--- config.mk ---
export PLATFORM = ihp-sg13g2
export DESIGN_NAME = stage_mem
export DESIGN_NICKNAME = d
export VERILOG_FILES = /design/src/rtl/stage_mem.sv
export SDC_FILE = /design/constraint.sdc
export NUM_CORES = 1
export LEC_CHECK = 0
export ABC_AREA = 1
export BUFFER_PORTS_ARGS = -buffer_cell sg13g2_buf_2
export CORE_MARGIN = 20
export CORE_UTILIZATION = 53
export DETAILED_ROUTE_END_ITERATION = 10
export PLACE_DENSITY = 0.94
export SKIP_CTS_REPAIR_TIMING = 1
export SLEW_MARGIN = 20
export SYNTH_ARGS = -nofsm -noshare
export SYNTH_HDL_FRONTEND = slang
export SYNTH_SLANG_ARGS = --single-unit
--- constraint.sdc ---
create_clock -name clk -period 1.2 [get_ports clk]
set_input_delay 0.24 -clock clk [delete_from_list [all_inputs] [get_ports clk]]
set_output_delay 0.24 -clock clk [all_outputs]
set_load 0.05 [all_outputs]
--- src/rtl/stage_mem.sv ---
// Memory-access stage: runs one request/grant/response transaction per load or
// store, steers store lanes, formats load data and stalls the pipeline meanwhile.
module stage_mem (
  input  logic        clk,
  input  logic        rstn,
  input  logic [31:0] me_alu_o,
  input  logic [31:0] me_regs_data2,
  input  logic [2:0]  me_func3_code,
  input  logic        me_mem_read,
  input  logic        me_mem_write,
  output logic        dmem_req,
  output logic        dmem_we,
  output logic [31:0] dmem_addr,
  output logic [31:0] dmem_wdata,
  output logic [3:0]  dmem_be,
  input  logic        dmem_gnt,
  input  logic        dmem_rvalid,
  input  logic [31:0] dmem_rdata,
  output logic [31:0] me_mem_data,
  output logic        mem_stall,
  output logic        mem_misalign
);

  typedef enum logic [1:0] {S_IDLE, S_REQ, S_WAIT, S_DONE} state_e;

  state_e      state_q;
  logic        req_q;
  logic        we_q;
  logic [31:0] addr_q;
  logic [31:0] wdata_q;
  logic [3:0]  be_q;
  logic [31:0] data_q;
  logic [2:0]  fmt_q;
  logic [1:0]  off_q;

  logic access;
  logic misaligned;

  function automatic logic is_byte(input logic [2:0] f3);
    return (f3 == 3'b000) || (f3 == 3'b100);
  endfunction

  function automatic logic is_half(input logic [2:0] f3);
    return (f3 == 3'b001) || (f3 == 3'b101);
  endfunction

  function automatic logic [31:0] steer_wdata(input logic [2:0] f3, input logic [31:0] d);
    if (is_byte(f3))      return {4{d[7:0]}};
    else if (is_half(f3)) return {2{d[15:0]}};
    else                  return d;
  endfunction

  function automatic logic [3:0] steer_be(input logic [2:0] f3, input logic [1:0] off);
    if (is_byte(f3))      return 4'b0001 << off;
    else if (is_half(f3)) return off[1] ? 4'b1100 : 4'b0011;
    else                  return 4'b1111;
  endfunction

  function automatic logic [31:0] fmt_load(input logic [2:0] f3, input logic [1:0] off,
                                           input logic [31:0] rd);
    logic [31:0] sh;
    logic [7:0]  b;
    logic [15:0] h;
    sh = rd >> {off, 3'b000};
    b  = sh[7:0];
    h  = off[1] ? rd[31:16] : rd[15:0];
    case (f3)
      3'b000:  return {{24{b[7]}}, b};
      3'b100:  return {24'h0, b};
      3'b001:  return {{16{h[15]}}, h};
      3'b101:  return {16'h0, h};
      default: return rd;
    endcase
  endfunction

  assign access       = me_mem_read | me_mem_write;
  assign misaligned   = (is_half(me_func3_code) & me_alu_o[0]) |
                        (~is_byte(me_func3_code) & ~is_half(me_func3_code) & (me_alu_o[1:0] != 2'b00));
  assign mem_misalign = access & misaligned;
  // DONE is the single cycle in which the pipeline is released.
  assign mem_stall    = rstn & access & ~mem_misalign & (state_q != S_DONE);

  always_ff @(posedge clk) begin
    if (!rstn) begin
      state_q <= S_IDLE;
      req_q   <= 1'b0;
      we_q    <= 1'b0;
      addr_q  <= 32'h0;
      wdata_q <= 32'h0;
      be_q    <= 4'h0;
      data_q  <= 32'h0;
      fmt_q   <= 3'b000;
      off_q   <= 2'b00;
    end else begin
      case (state_q)
        S_IDLE: begin
          if (access && !misaligned) begin
            state_q <= S_REQ;
            req_q   <= 1'b1;
            we_q    <= me_mem_write;
            addr_q  <= {me_alu_o[31:2], 2'b00};
            wdata_q <= steer_wdata(me_func3_code, me_regs_data2);
            be_q    <= me_mem_write ? steer_be(me_func3_code, me_alu_o[1:0]) : 4'b1111;
            fmt_q   <= me_func3_code;
            off_q   <= me_alu_o[1:0];
          end
        end
        S_REQ: begin
          if (dmem_gnt) begin
            req_q   <= 1'b0;
            state_q <= we_q ? S_DONE : S_WAIT;
          end
        end
        S_WAIT: begin
          if (dmem_rvalid) begin
            data_q  <= fmt_load(fmt_q, off_q, dmem_rdata);
            state_q <= S_DONE;
          end
        end
        default: state_q <= S_IDLE;
      endcase
    end
  end

  assign dmem_req    = req_q;
  assign dmem_we     = we_q;
  assign dmem_addr   = addr_q;
  assign dmem_wdata  = wdata_q;
  assign dmem_be     = be_q;
  assign me_mem_data = data_q;

endmodule
## Word level (Yosys, flattened, before mapping)

Index checks and enable logic that the tools add are counted.

- Logic and storage cells: 64
- Flip-flop bits (word level): 107
- Memory bits (read-only): 0
- Input port bits: 105
- Memories kept: 0
- Bits in writable memories: 0
- Latch bits: 0

- Shift operators: 2
- Reductions and logical operators: 13
- Add/sub/neg operators: 0
- Muxes and demuxes: 16
- Multipliers: 0
- Bitwise operators: 12
- Equal/unequal tests: 12
- Order comparisons: 0
- Div/mod/pow operators: 0

Operator list:

| operator | number |
|---|---|
| 32-bit case mux with 4 select lines | 1 |
| 32-bit 2-to-1 mux | 2 |
| 32-bit by 5-bit >> shifter with 8-bit output | 1 |
| 16-bit 2-to-1 mux | 1 |
| 4-bit 2-to-1 mux | 4 |
| 3-bit equality test (second input constant) | 4 |
| 2-bit inequality test (second input constant) | 4 |
| 1-bit AND | 7 |
| 3-bit by 1-bit equality test with 1-bit output (second input constant) | 2 |
| 3-bit zero test | 2 |
| 2-bit 2-to-1 mux | 3 |
| 2-bit case mux with 3 select lines | 1 |
| 3-bit AND reduction | 2 |
| 2-bit AND reduction | 2 |
| 2-bit nonzero test | 2 |
| 1-bit by 2-bit << shifter with 4-bit output (first input constant) | 1 |
| 1-bit 2-to-1 mux | 3 |
| 1-bit inverter | 3 |
| 2-bit by 1-bit equality test with 1-bit output (second input constant) | 1 |
| 2-bit equality test (second input constant) | 1 |
| 2-bit zero test | 1 |
| 1-bit logical OR | 2 |
| 1-bit OR | 2 |
| 1-bit case mux with 2 select lines | 1 |
| other kinds (2) | 2 |

## Depth between registers and ports, before layout

Gate-level depths: netlist (run 1).

- Word-level depth: 10
- Mapped depth: 11
- Depth with buffers taken out: 7

## Worst setup path after synthesis (run 1)

Ideal clock, no wire load.

- Path kind: input to output
- Start: input rstn
- End: output mem_stall
- Setup slack: -0.080 ns
- Cell stages on the path: 5
- Data required time: 0.960 ns
- Arrival time: 1.040 ns
- Path through: buf_2 > inv_1 > buf_1 > a21oi_1 > nor2b_1

- Word-level cells in the longest chain between the ends: 3

Ends and longest elaborated chain:

| what | RTL line | text |
|---|---|---|
| from (decl) | 5 | `input logic rstn,` |
| 1-bit AND (3 in series) | 81 | `assign mem_stall = rstn & access & ~mem_misalign & (state_q != S_DONE);` |
| to (decl) | 20 | `output logic mem_stall,` |

No other way between the ends.

## Worst setup path after layout (run 1)

- Start: register state_q[1]
- End: register data_q[21], in the netlist me_mem_data[21]

- Word-level cells in the longest chain between the ends: 2

Ends and longest elaborated chain:

| what | RTL line | text |
|---|---|---|
| from (decl) | 26 | `state_e state_q;` |
| from (signal assigned) | 111 | `state_q <= we_q ? S_DONE : S_WAIT;` |
| 2-bit equality test | 95 | `case (state_q)` |
| 2-bit AND reduction (no source line) | - |  |
| to (signal assigned) | 116 | `data_q <= fmt_load(fmt_q, off_q, dmem_rdata);` |
| to (decl) | 32 | `logic [31:0] data_q;` |

No other way between the ends.
A chain may end at the register's enable or synchronous reset.

==> metrics.yaml, run 1 <==
crit_chain: "inv_2 -> nor2_2 -> nand2_2 -> buf_2 -> inv_4 -> buf_2 -> o21ai_1 -> nor3_1 -> nor2b_1"
die_w_um: 187
arrival_ps: 1320
hold_end: "dmem_be[0]$_SDFFE_PN0P_"
antenna_found_initial: 0
die_area_um2: 35100
numCtsBuffers: 17
period_minus_slack_ps: 1140
start_util_pct: 54.5
critical_path.most_common_cell: "buf_2"
routed_via_density: 5.25
num_antenna_cells: 0
syn_area_um2: 11500
drc: 0
final_area_um2: 15100
fillers: 983
gp_congestion: 0.616
worstReg2RegEnd: "me_mem_data[21]$_SDFFE_PN0P_"
grt_max_degree: 17
p_comb_share_pct: 22.2
violations: "fanout limit"
dr_total_vias: 5734
fmax_ghz: 0.879
tritoncts: "built"
drv_fanout: 1
crit_fanout: 8
outcome: "finished, violations left"
clkPwrFrac_pct: 27.7
clockBufferDepth: 2
total_power_mw: 10.9
reg2reg_from: "state_q[1]$_SDFFE_PN0P_"
intPower_mw: 8.20
setup_viol: 0
synth_top_cell_by_area: "dfrbpq_1"
worst_slew_pin_slew_ps: 259
finalNetCount: 1194
cpPeakStageDelay_ps: 210
clockRootBuffer: "buf_8"
min_path_type: "input port to flip-flop"
die_y_um: 187
crit_slowest_cell: "dfrbpq_1"
path_delay_family: "simple AND/OR/NAND/NOR gates"
path_class: "flip-flop to flip-flop"
leakagePower_nw: 486
grt_pass1_vias: 5828
hold_start: "rstn"
synth_area_per_cell_um2: 16.3
io_pins: 209
place_area_um2: 14200
clock_skew_ps: 4.12
path_buf_inv: 4
cp-end-kind: "flip-flop"
drive_above_1_share_pct: 40.1
drt-wirelength-per-cell_um: 25.2
clk_latency_ps: 300
tapCellCount: 0
final_core_util_pct: 71.6
drt_iter0_markers: 332
cap_viol_max_count: 0
p_seq_share_pct: 50.1
critical_path_required_ps: 1380
grt_overflow_total: 0
area_delta_synth_final_pct: 31.5
track_usage_pct: 10.3
cp.depth: 9
swShare_pct: 25.0
yosysUniqueCellTypes: 29
synth_seq_cells: 107
yosysWarnings: 1
hpwl_mm: 23.0
rows: 38
drt_pass1_iterations: 4
start_kind: "flip-flop"
synth_top_cell_area_share_pct: 45.6
hold_depth: 3
grt_pass1_wl_mm: 40.9
core_area_um2: 21100
netSwitchingPower_mw: 2.73
rsz0062_at_grt: "yes"
ys_seq_area_share_pct: 45.6
ant_nets: 0
yosys-top-cells-area: "dfrbpq_1, nor3_2, nor2_2"
p_per_area_nw_per_um2: 724
maxSlewHeadroom_pct: 89.7
wirelength_mm: 27.5
htree_levels: 4
vdd_drop_max_v: 0.0271
hold_violations: 0
report.final.slew_viol_count: 0
synthCells: 707
rrSetupSlack_ps: 60
clkTransAtPathRegs_ps: 30
portBuffers: 206
fin_crit_sh_pct: 94.8
rr_worst_depth: 9
cts_sinks: 107
[worst max path at each step]
stage	slack (ps)	endpoint	start
2_1_floorplan	50	mem_stall	rstn
6_report	60	me_mem_data[21]$_SDFFE_PN0P_	state_q[1]$_SDFFE_PN0P_
5_1_grt	-4	me_mem_data[21]$_SDFFE_PN0P_	off_q[0]$_SDFFE_PN0P_
3_3_place_gp	40	dmem_be[3]$_SDFFE_PN0P_	me_func3_code[1]
3_5_place_dp	-20	dmem_addr[29]$_SDFFE_PN0P_	me_func3_code[1]
4_1_cts	-5	me_mem_data[22]$_SDFFE_PN0P_	state_q[1]$_SDFFE_PN0P_
[cells in the final DEF, fill, tap and decap left out]
cell,count
nor2_1,57
or2_1,1
buf_1,59
nand3_1,12
buf_4,6
nand2_2,8
o21ai_1,40
buf_8,17
inv_4,2
nor2b_1,38
nand4_1,4
tiehi,107
nand3b_1,1
nor2b_2,16
dfrbpq_1,106
inv_1,58
nand2_1,60
a21oi_2,5
nand2b_1,2
buf_16,17
dfrbpq_2,1
inv_2,3
tielo,2
a21oi_1,51
buf_2,226
nor3_2,63
a21o_1,11
nor3_1,33
nor2_2,74
a22oi_1,12
[synthesized netlist by cell type, drive strengths merged]
master / count
nor2: 131
dfrbpq: 107
nor3: 96
nand2: 68
inv: 58
a21oi: 56
nor2b: 54
buf: 52
o21ai: 40
a22oi: 12
nand3: 12
a21o: 11
nand4: 4
nand2b: 2
nand3b: 1
or2: 1
tiehi: 1
tielo: 1
[logic make-up (layout without fill, tap and decap cells)]
kind of cell	count (synthesis)	after routing	synth area share [%]
AOI/OAI and AO/OA	119	119	10.2
buffers and inverters	110	388	11.1
DFF	107	107	45.6
other	2	109	0.126
and+or+nand+nor	369	369	33.0
[registers in the layout (all words and copies together), names as in the netlist]
name         flops
dmem_we          1
dmem_be          4
dmem_wdata      32
state_q          2
me_mem_data     32
fmt_q            3
off_q            2
dmem_req         1
dmem_addr       30
[metrics by stage]
step	std cells	worst slack, ps	hold WS (ps)	TNS, ps
final	1092	62.4	118	0
after global routing	1092	-3.64	104	-3.64
after CTS	1081	-5.03	106	-7.92
after detailed placement	1059	-17.6	297	-17.6
after global placement	1059	39.4	294	0
after floorplan	814	46.5	320	0
[per-layer routing]
layer   vias up  track usage [%]  wire length (um)  part of all wire (%)
Metal1     3041                -                 -                     -
Metal2     2558             27.1             15100                    55
Metal3      135             15.5             11700                    42
Metal4        0            0.127               773                   2.8
Metal5        -                0                 0                     0
[cell type report]
cell class,count,area (um^2),area share (%)
flip-flops and latches,107,5240,34.7
repair buffers,308,2990,19.8
multi-input cells,488,4980,32.9
tie cells,109,791,5.24
clock buffers,17,749,4.96
clock inverters,5,27.2,0.180
inverters,58,332,2.20
[power groups by stage]
stage          sequential, mW  combinational [mW]  clock, mW
3_5_place_dp             5.52                2.37          0
4_1_cts                  5.47                2.38       3.08
3_3_place_gp             5.50                2.31          0
5_1_grt                  5.50                2.59       3.20
2_1_floorplan            6.01                1.23          0
6_report                 5.47                2.43       3.03
[worst min-delay path: cells and delay by family]
kind | cells | cell delay [ps]
buf+inv | 1 | 80
simple gates | 2 | 70
(Power assumes the default switching activity.)
==> inputs of run 2 (changes only) <==
Settings changed: ABC_AREA 1 to unset, CORE_UTILIZATION 53 to 52.
==> run 2 against run 1 <==
Against the previous run:
- the run still ends with fanout limit unresolved
- setup slack worse by 22 ps
- clock power hardly changed
- clock skew hardly changed
- global-route usage is 0.20 points higher
- largest cell class unchanged
- highest routed layer unchanged
==> metrics.yaml, run 2 <==
cts_sinks: 107
num_antenna_cells: 0
grt_overflow_total: 0
cpPeakStageDelay_ps: 160
synth_seq_cells: 107
final_area_um2: 14400
drc: 0
clockBufferDepth: 2
drt_pass1_iterations: 4
drt_iter0_markers: 440
worst_slew_pin_slew_ps: 232
tapCellCount: 0
portBuffers: 206
yosys.area_share.simple_pct: 17.6
synth_top_cell_by_area: "dfrbpq_1"
clkTransAtPathRegs_ps: 30
critical_path_required_ps: 960
io_pins: 209
start_kind: "input port"
clockRootBuffer: "buf_8"
die_area_um2: 33500
track_usage_pct: 10.5
grt_pass1_vias: 5800
vdd_drop_max_v: 0.0185
clock_skew_ps: 4.34
start_util_pct: 53.3
hold_violations: 0
dp_slack_ps: -130
yosys-top-cells-area: "dfrbpq_1, o21ai_1, mux2_1"
synth_top_cell_area_share_pct: 49.4
p_per_area_nw_per_um2: 697
cp-end-kind: "output pin"
rr_worst_depth: 7
path_delay_family: "simple AND/OR/NAND/NOR gates"
hpwl_mm: 22.0
layout_commonest_cell: "buf_2"
synth_commonest_cells: "dfrbpq_1, o21ai_1, nand2_1"
layout_common_cells: "buf_2, tiehi, dfrbpq_1, buf_1, o21ai_1"
area_delta_synth_final_pct: 35.3
leakagePower_nw: 452
synthMuxAreaShare_pct: 7.02
violations: "fanout limit"
finalNetCount: 1124
numCtsBuffers: 17
hold_depth: 3
fin_crit_sh_pct: 96.6
synthCells: 635
cp.depth: 6
period_minus_slack_ps: 1160
antenna_found_initial: 0
wirelength_mm: 26.8
die_w_um: 183
outcome: "finished, violations left"
crit_slowest_cell: "and3_2"
rsz0062_at_grt: "yes"
path_class: "input port to output pin"
report.final.slew_viol_count: 0
cap_viol_max_count: 0
crit_fanout: 3
fmax_ghz: 0.863
place_area_um2: 13500
arrival_ps: 920
synth-compound-area-share_pct: 19.0
critical_path.most_common_cell: "buf_2"
synth-main-ff-cell: "dfrbpq_1"
synth_comb_area_leader: "compound AO/OA/AOI/OAI gates"
gp_congestion: 0.588
grt_pass1_wl_mm: 39.6
synth_area_per_cell_um2: 16.7
yosysUniqueCellTypes: 32
ys_seq_area_share_pct: 49.4
min_path_type: "input port to flip-flop"
synth_xor_area_share_pct: 0
core_area_um2: 19900
rows: 37
path_buf_inv: 3
ant_nets: 0
grt_max_degree: 17
syn_area_um2: 10600
drv_fanout: 1
htree_levels: 4
tritoncts: "built"
crit_chain: "buf_2 -> o21ai_1 -> buf_2 -> and3_2 -> and2_2 -> buf_8"
routed_via_density: 5.65
drive_above_1_share_pct: 26.0
clk_latency_ps: 300
yosysMostFrequentCell: "dfrbpq_1"
drt-wirelength-per-cell_um: 26.2
setup_viol: 0
dr_total_vias: 5770
yosysWarnings: 1
die_y_um: 183
worst_slack_ps: 40.8
maxSlewHeadroom_pct: 90.8
-- run 2: metal layers --
| metal | vias up | share of wire [%] | GRT usage, % | routed length, um |
|---|---|---|---|---|
| Metal4 | 0 | 6.0 | 0.728 | 1600 |
| Metal5 | - | 0 | 0 | 0 |
| Metal2 | 2558 | 54 | 28.0 | 14400 |
| Metal3 | 202 | 40 | 15.1 | 10800 |
| Metal1 | 3010 | - | - | - |
-- run 2: cell type report --
class                           instances  area [um^2]
Fill cell                             897         5570
Tie cell                              109          791
Clock inverter                          5         27.2
Timing Repair Buffer                  325         2880
Multi-Input combinational cell        453         4640
Inverter                                6         32.7
Sequential cell                       107         5250
Clock buffer                           17          749
-- run 2: tightest hold or removal path, delay by kind of cell --
kind	cells	cell delay (ps)
buf+inv	1	60
simple gates	1	30
compound gates	1	50
-- run 2: path summary, 6_finish.rpt --
path | from | endpoint | slack, ps
worst max register to register | state_q[1]$_SDFFE_PN0P_ | dmem_addr[19]$_SDFFE_PN0P_ | 60
worst min-delay path | me_alu_o[7] | dmem_addr[7]$_SDFFE_PN0P_ | 110
worst max-delay path | me_func3_code[1] | mem_stall | 40
worst min register to register | dmem_addr[16]$_SDFFE_PN0P_ | dmem_addr[16]$_SDFFE_PN0P_ | 290
-- run 2: cells by family (layout without fill, tap and decap cells) --
family / Yosys count / in the layout
buffers and inverters: 73 / 353
and+or+nand+nor: 219 / 219
muxes: 41 / 41
AOI/OAI and AO/OA: 193 / 193
DFF: 107 / 107
other: 2 / 109
-- run 2: metrics by stage --
stage	setup TNS (ps)	instances	hold WS [ps]	util (%)	power [mW]
floorplan	0	742	284	-	6.42
global placement	-35.6	994	275	67.7	6.92
detailed placement	-3470	994	279	67.7	6.97
CTS	-121	1016	98.5	71.6	10.0
global route	-212	1022	97.1	72.0	10.3
finish	0	1022	113	72.0	10.0
-- run 2: report_power, final --
group | internal (mW) | total (mW) | switching, mW
combinational | 0.607 | 1.70 | 1.09
sequential | 5.18 | 5.28 | 0.0994
clock | 2.01 | 3.04 | 1.03
total | 7.79 | 10.0 | 2.22
==> inputs of run 3 (changes only) <==
Settings changed: CORE_UTILIZATION 52 to 25, PLACE_DENSITY 0.94 to 0.57.
==> run 3 against run 2 <==
Against the previous run:
- die area rose by 81%
- sequential power about the same
- count of clock-buffer cells in the layout unchanged
- first-iteration DRC count is 26% lower
- the run still ends with fanout limit unresolved
- combinational power increased by 4%
==> metrics.yaml, run 3 (same netlist as run 2, synthesis figures left out) <==
outcome: "finished, violations left"
violations: "fanout limit"
hold_violations: 0
num_antenna_cells: 0
io_pins: 209
drt_pass1_iterations: 4
track_usage_pct: 6.39
place_area_um2: 13800
ant_nets: 0
tritoncts: "built"
finalNonFillerCells: 1023
drt-wirelength-per-cell_um: 28.6
cp-end-kind: "output pin"
leakagePower_nw: 1740
routed_via_density: 5.57
arrival_ps: 910
clockBufferDepth: 2
fmax_ghz: 0.872
fin_crit_sh_pct: 95.5
numCtsBuffers: 17
path_buf_inv: 3
core_area_um2: 41300
intPower_mw: 7.86
layout_common_cells: "buf_2, tiehi, dfrbpq_1, o21ai_1, buf_1"
crit_fanout: 2
setup_viol: 0
final_area_um2: 14600
die_area_um2: 60600
path_delay_family: "buffers and inverters"
p_per_area_nw_per_um2: 695
cpPeakStageDelay_ps: 150
clockRootBuffer: "buf_8"
crit_chain: "buf_8 -> o21ai_1 -> buf_1 -> and3_1 -> and2_1 -> buf_8"
die_y_um: 246
drt_iter0_markers: 324
area_delta_synth_final_pct: 37.9
wirelength_mm: 29.3
path_class: "input port to output pin"
rows: 53
drc: 0
placed_cells: 997
start_kind: "input port"
netSwitchingPower_mw: 2.32
portBuffers: 206
layout_commonest_cell: "buf_2"
clock_skew_ps: 4.05
p_seq_share_pct: 51.9
start_util_pct: 25.7
finalNetCount: 1125
swShare_pct: 22.8
grt_pass1_vias: 5906
hpwl_mm: 24.1
grt_max_degree: 17
cts_sinks: 107
drive_above_1_share_pct: 27.0
report.final.slew_viol_count: 0
p_comb_share_pct: 17.4
maxSlewHeadroom_pct: 90.3
grt_overflow_total: 0
die_w_um: 246
drv_fanout: 1
worst_slew_pin_slew_ps: 243
htree_levels: 4
critical_path.most_common_cell: "buf_8"
cap_viol_max_count: 0
wl_metal3_mm: 14.0
dp_slack_ps: -76.8
period_minus_slack_ps: 1150
clkTransAtPathRegs_ps: 30
setup_tns_ps: 0
metal4WireLength_um: 703
clk_latency_ps: 300
gp_congestion: 0.563
worst_slack_ps: 53.8
antenna_found_initial: 0
dr_total_vias: 5694
clkPwrFrac_pct: 30.7
tapCellCount: 0
wl_metal2_mm: 14.5
total_power_mw: 10.2
crit_slowest_cell: "o21ai_1"
vdd_drop_max_v: 0.0296
min_path_type: "input port to flip-flop"
grt_pass1_wl_mm: 43.6
critical_path_required_ps: 960
run 3: cell count changes in the layout (fill, tap and decap cells not counted), sizes merged:
| cell | change |
|---|---|
| buf | +1 |
run 3: power by group through the flow:
stage	logic, mW	registers, mW	clock network (mW)
detailed placement	1.75	5.33	0
finish	1.77	5.28	3.13
floorplan	0.732	5.69	0
global placement	1.73	5.33	0
global route	1.91	5.30	3.36
CTS	1.75	5.28	3.23
run 3: tightest hold or removal path: stages:
cell and delay, ps:
buf_2 60, nand2_1 30, o21ai_1 40
run 3: layout make-up:
class                           instances  area [um^2]
Timing Repair Buffer                  326         3160
Clock inverter                          5         27.2
Fill cell                            2720        26600
Sequential cell                       107         5250
Tie cell                              109          791
Clock buffer                           17          749
Inverter                                6         32.7
Multi-Input combinational cell        453         4630
run 3: per-layer routing:
metal / up-vias / part of all wire (%) / GRT usage [%]
Metal1: 3019 / - / -
Metal4: 0 / 2.4 / 0
Metal3: 112 / 48 / 11.0
Metal5: - / 0 / 0
Metal2: 2563 / 50 / 14.9
run 3: worst paths after layout:
kind	startpoint	end	slack, ps	cells after the start
setup reg to reg	state_q[1]$_SDFFE_PN0P_	dmem_addr[9]$_SDFFE_PN0P_	110	7
hold / removal	me_alu_o[25]	dmem_addr[25]$_SDFFE_PN0P_	110	3
setup / recovery	me_func3_code[1]	mem_stall	50	6
hold reg to reg	dmem_addr[10]$_SDFFE_PN0P_	dmem_addr[10]$_SDFFE_PN0P_	290	2
run 3: through the flow:
stage | hold slack [ps] | utilization, %
5_1_grt | 70.0 | 35.5
3_5_place_dp | 281 | 33.3
6_report | 106 | 35.5
4_1_cts | 75.6 | 35.2
3_3_place_gp | 277 | 33.3
2_1_floorplan | 284 | -
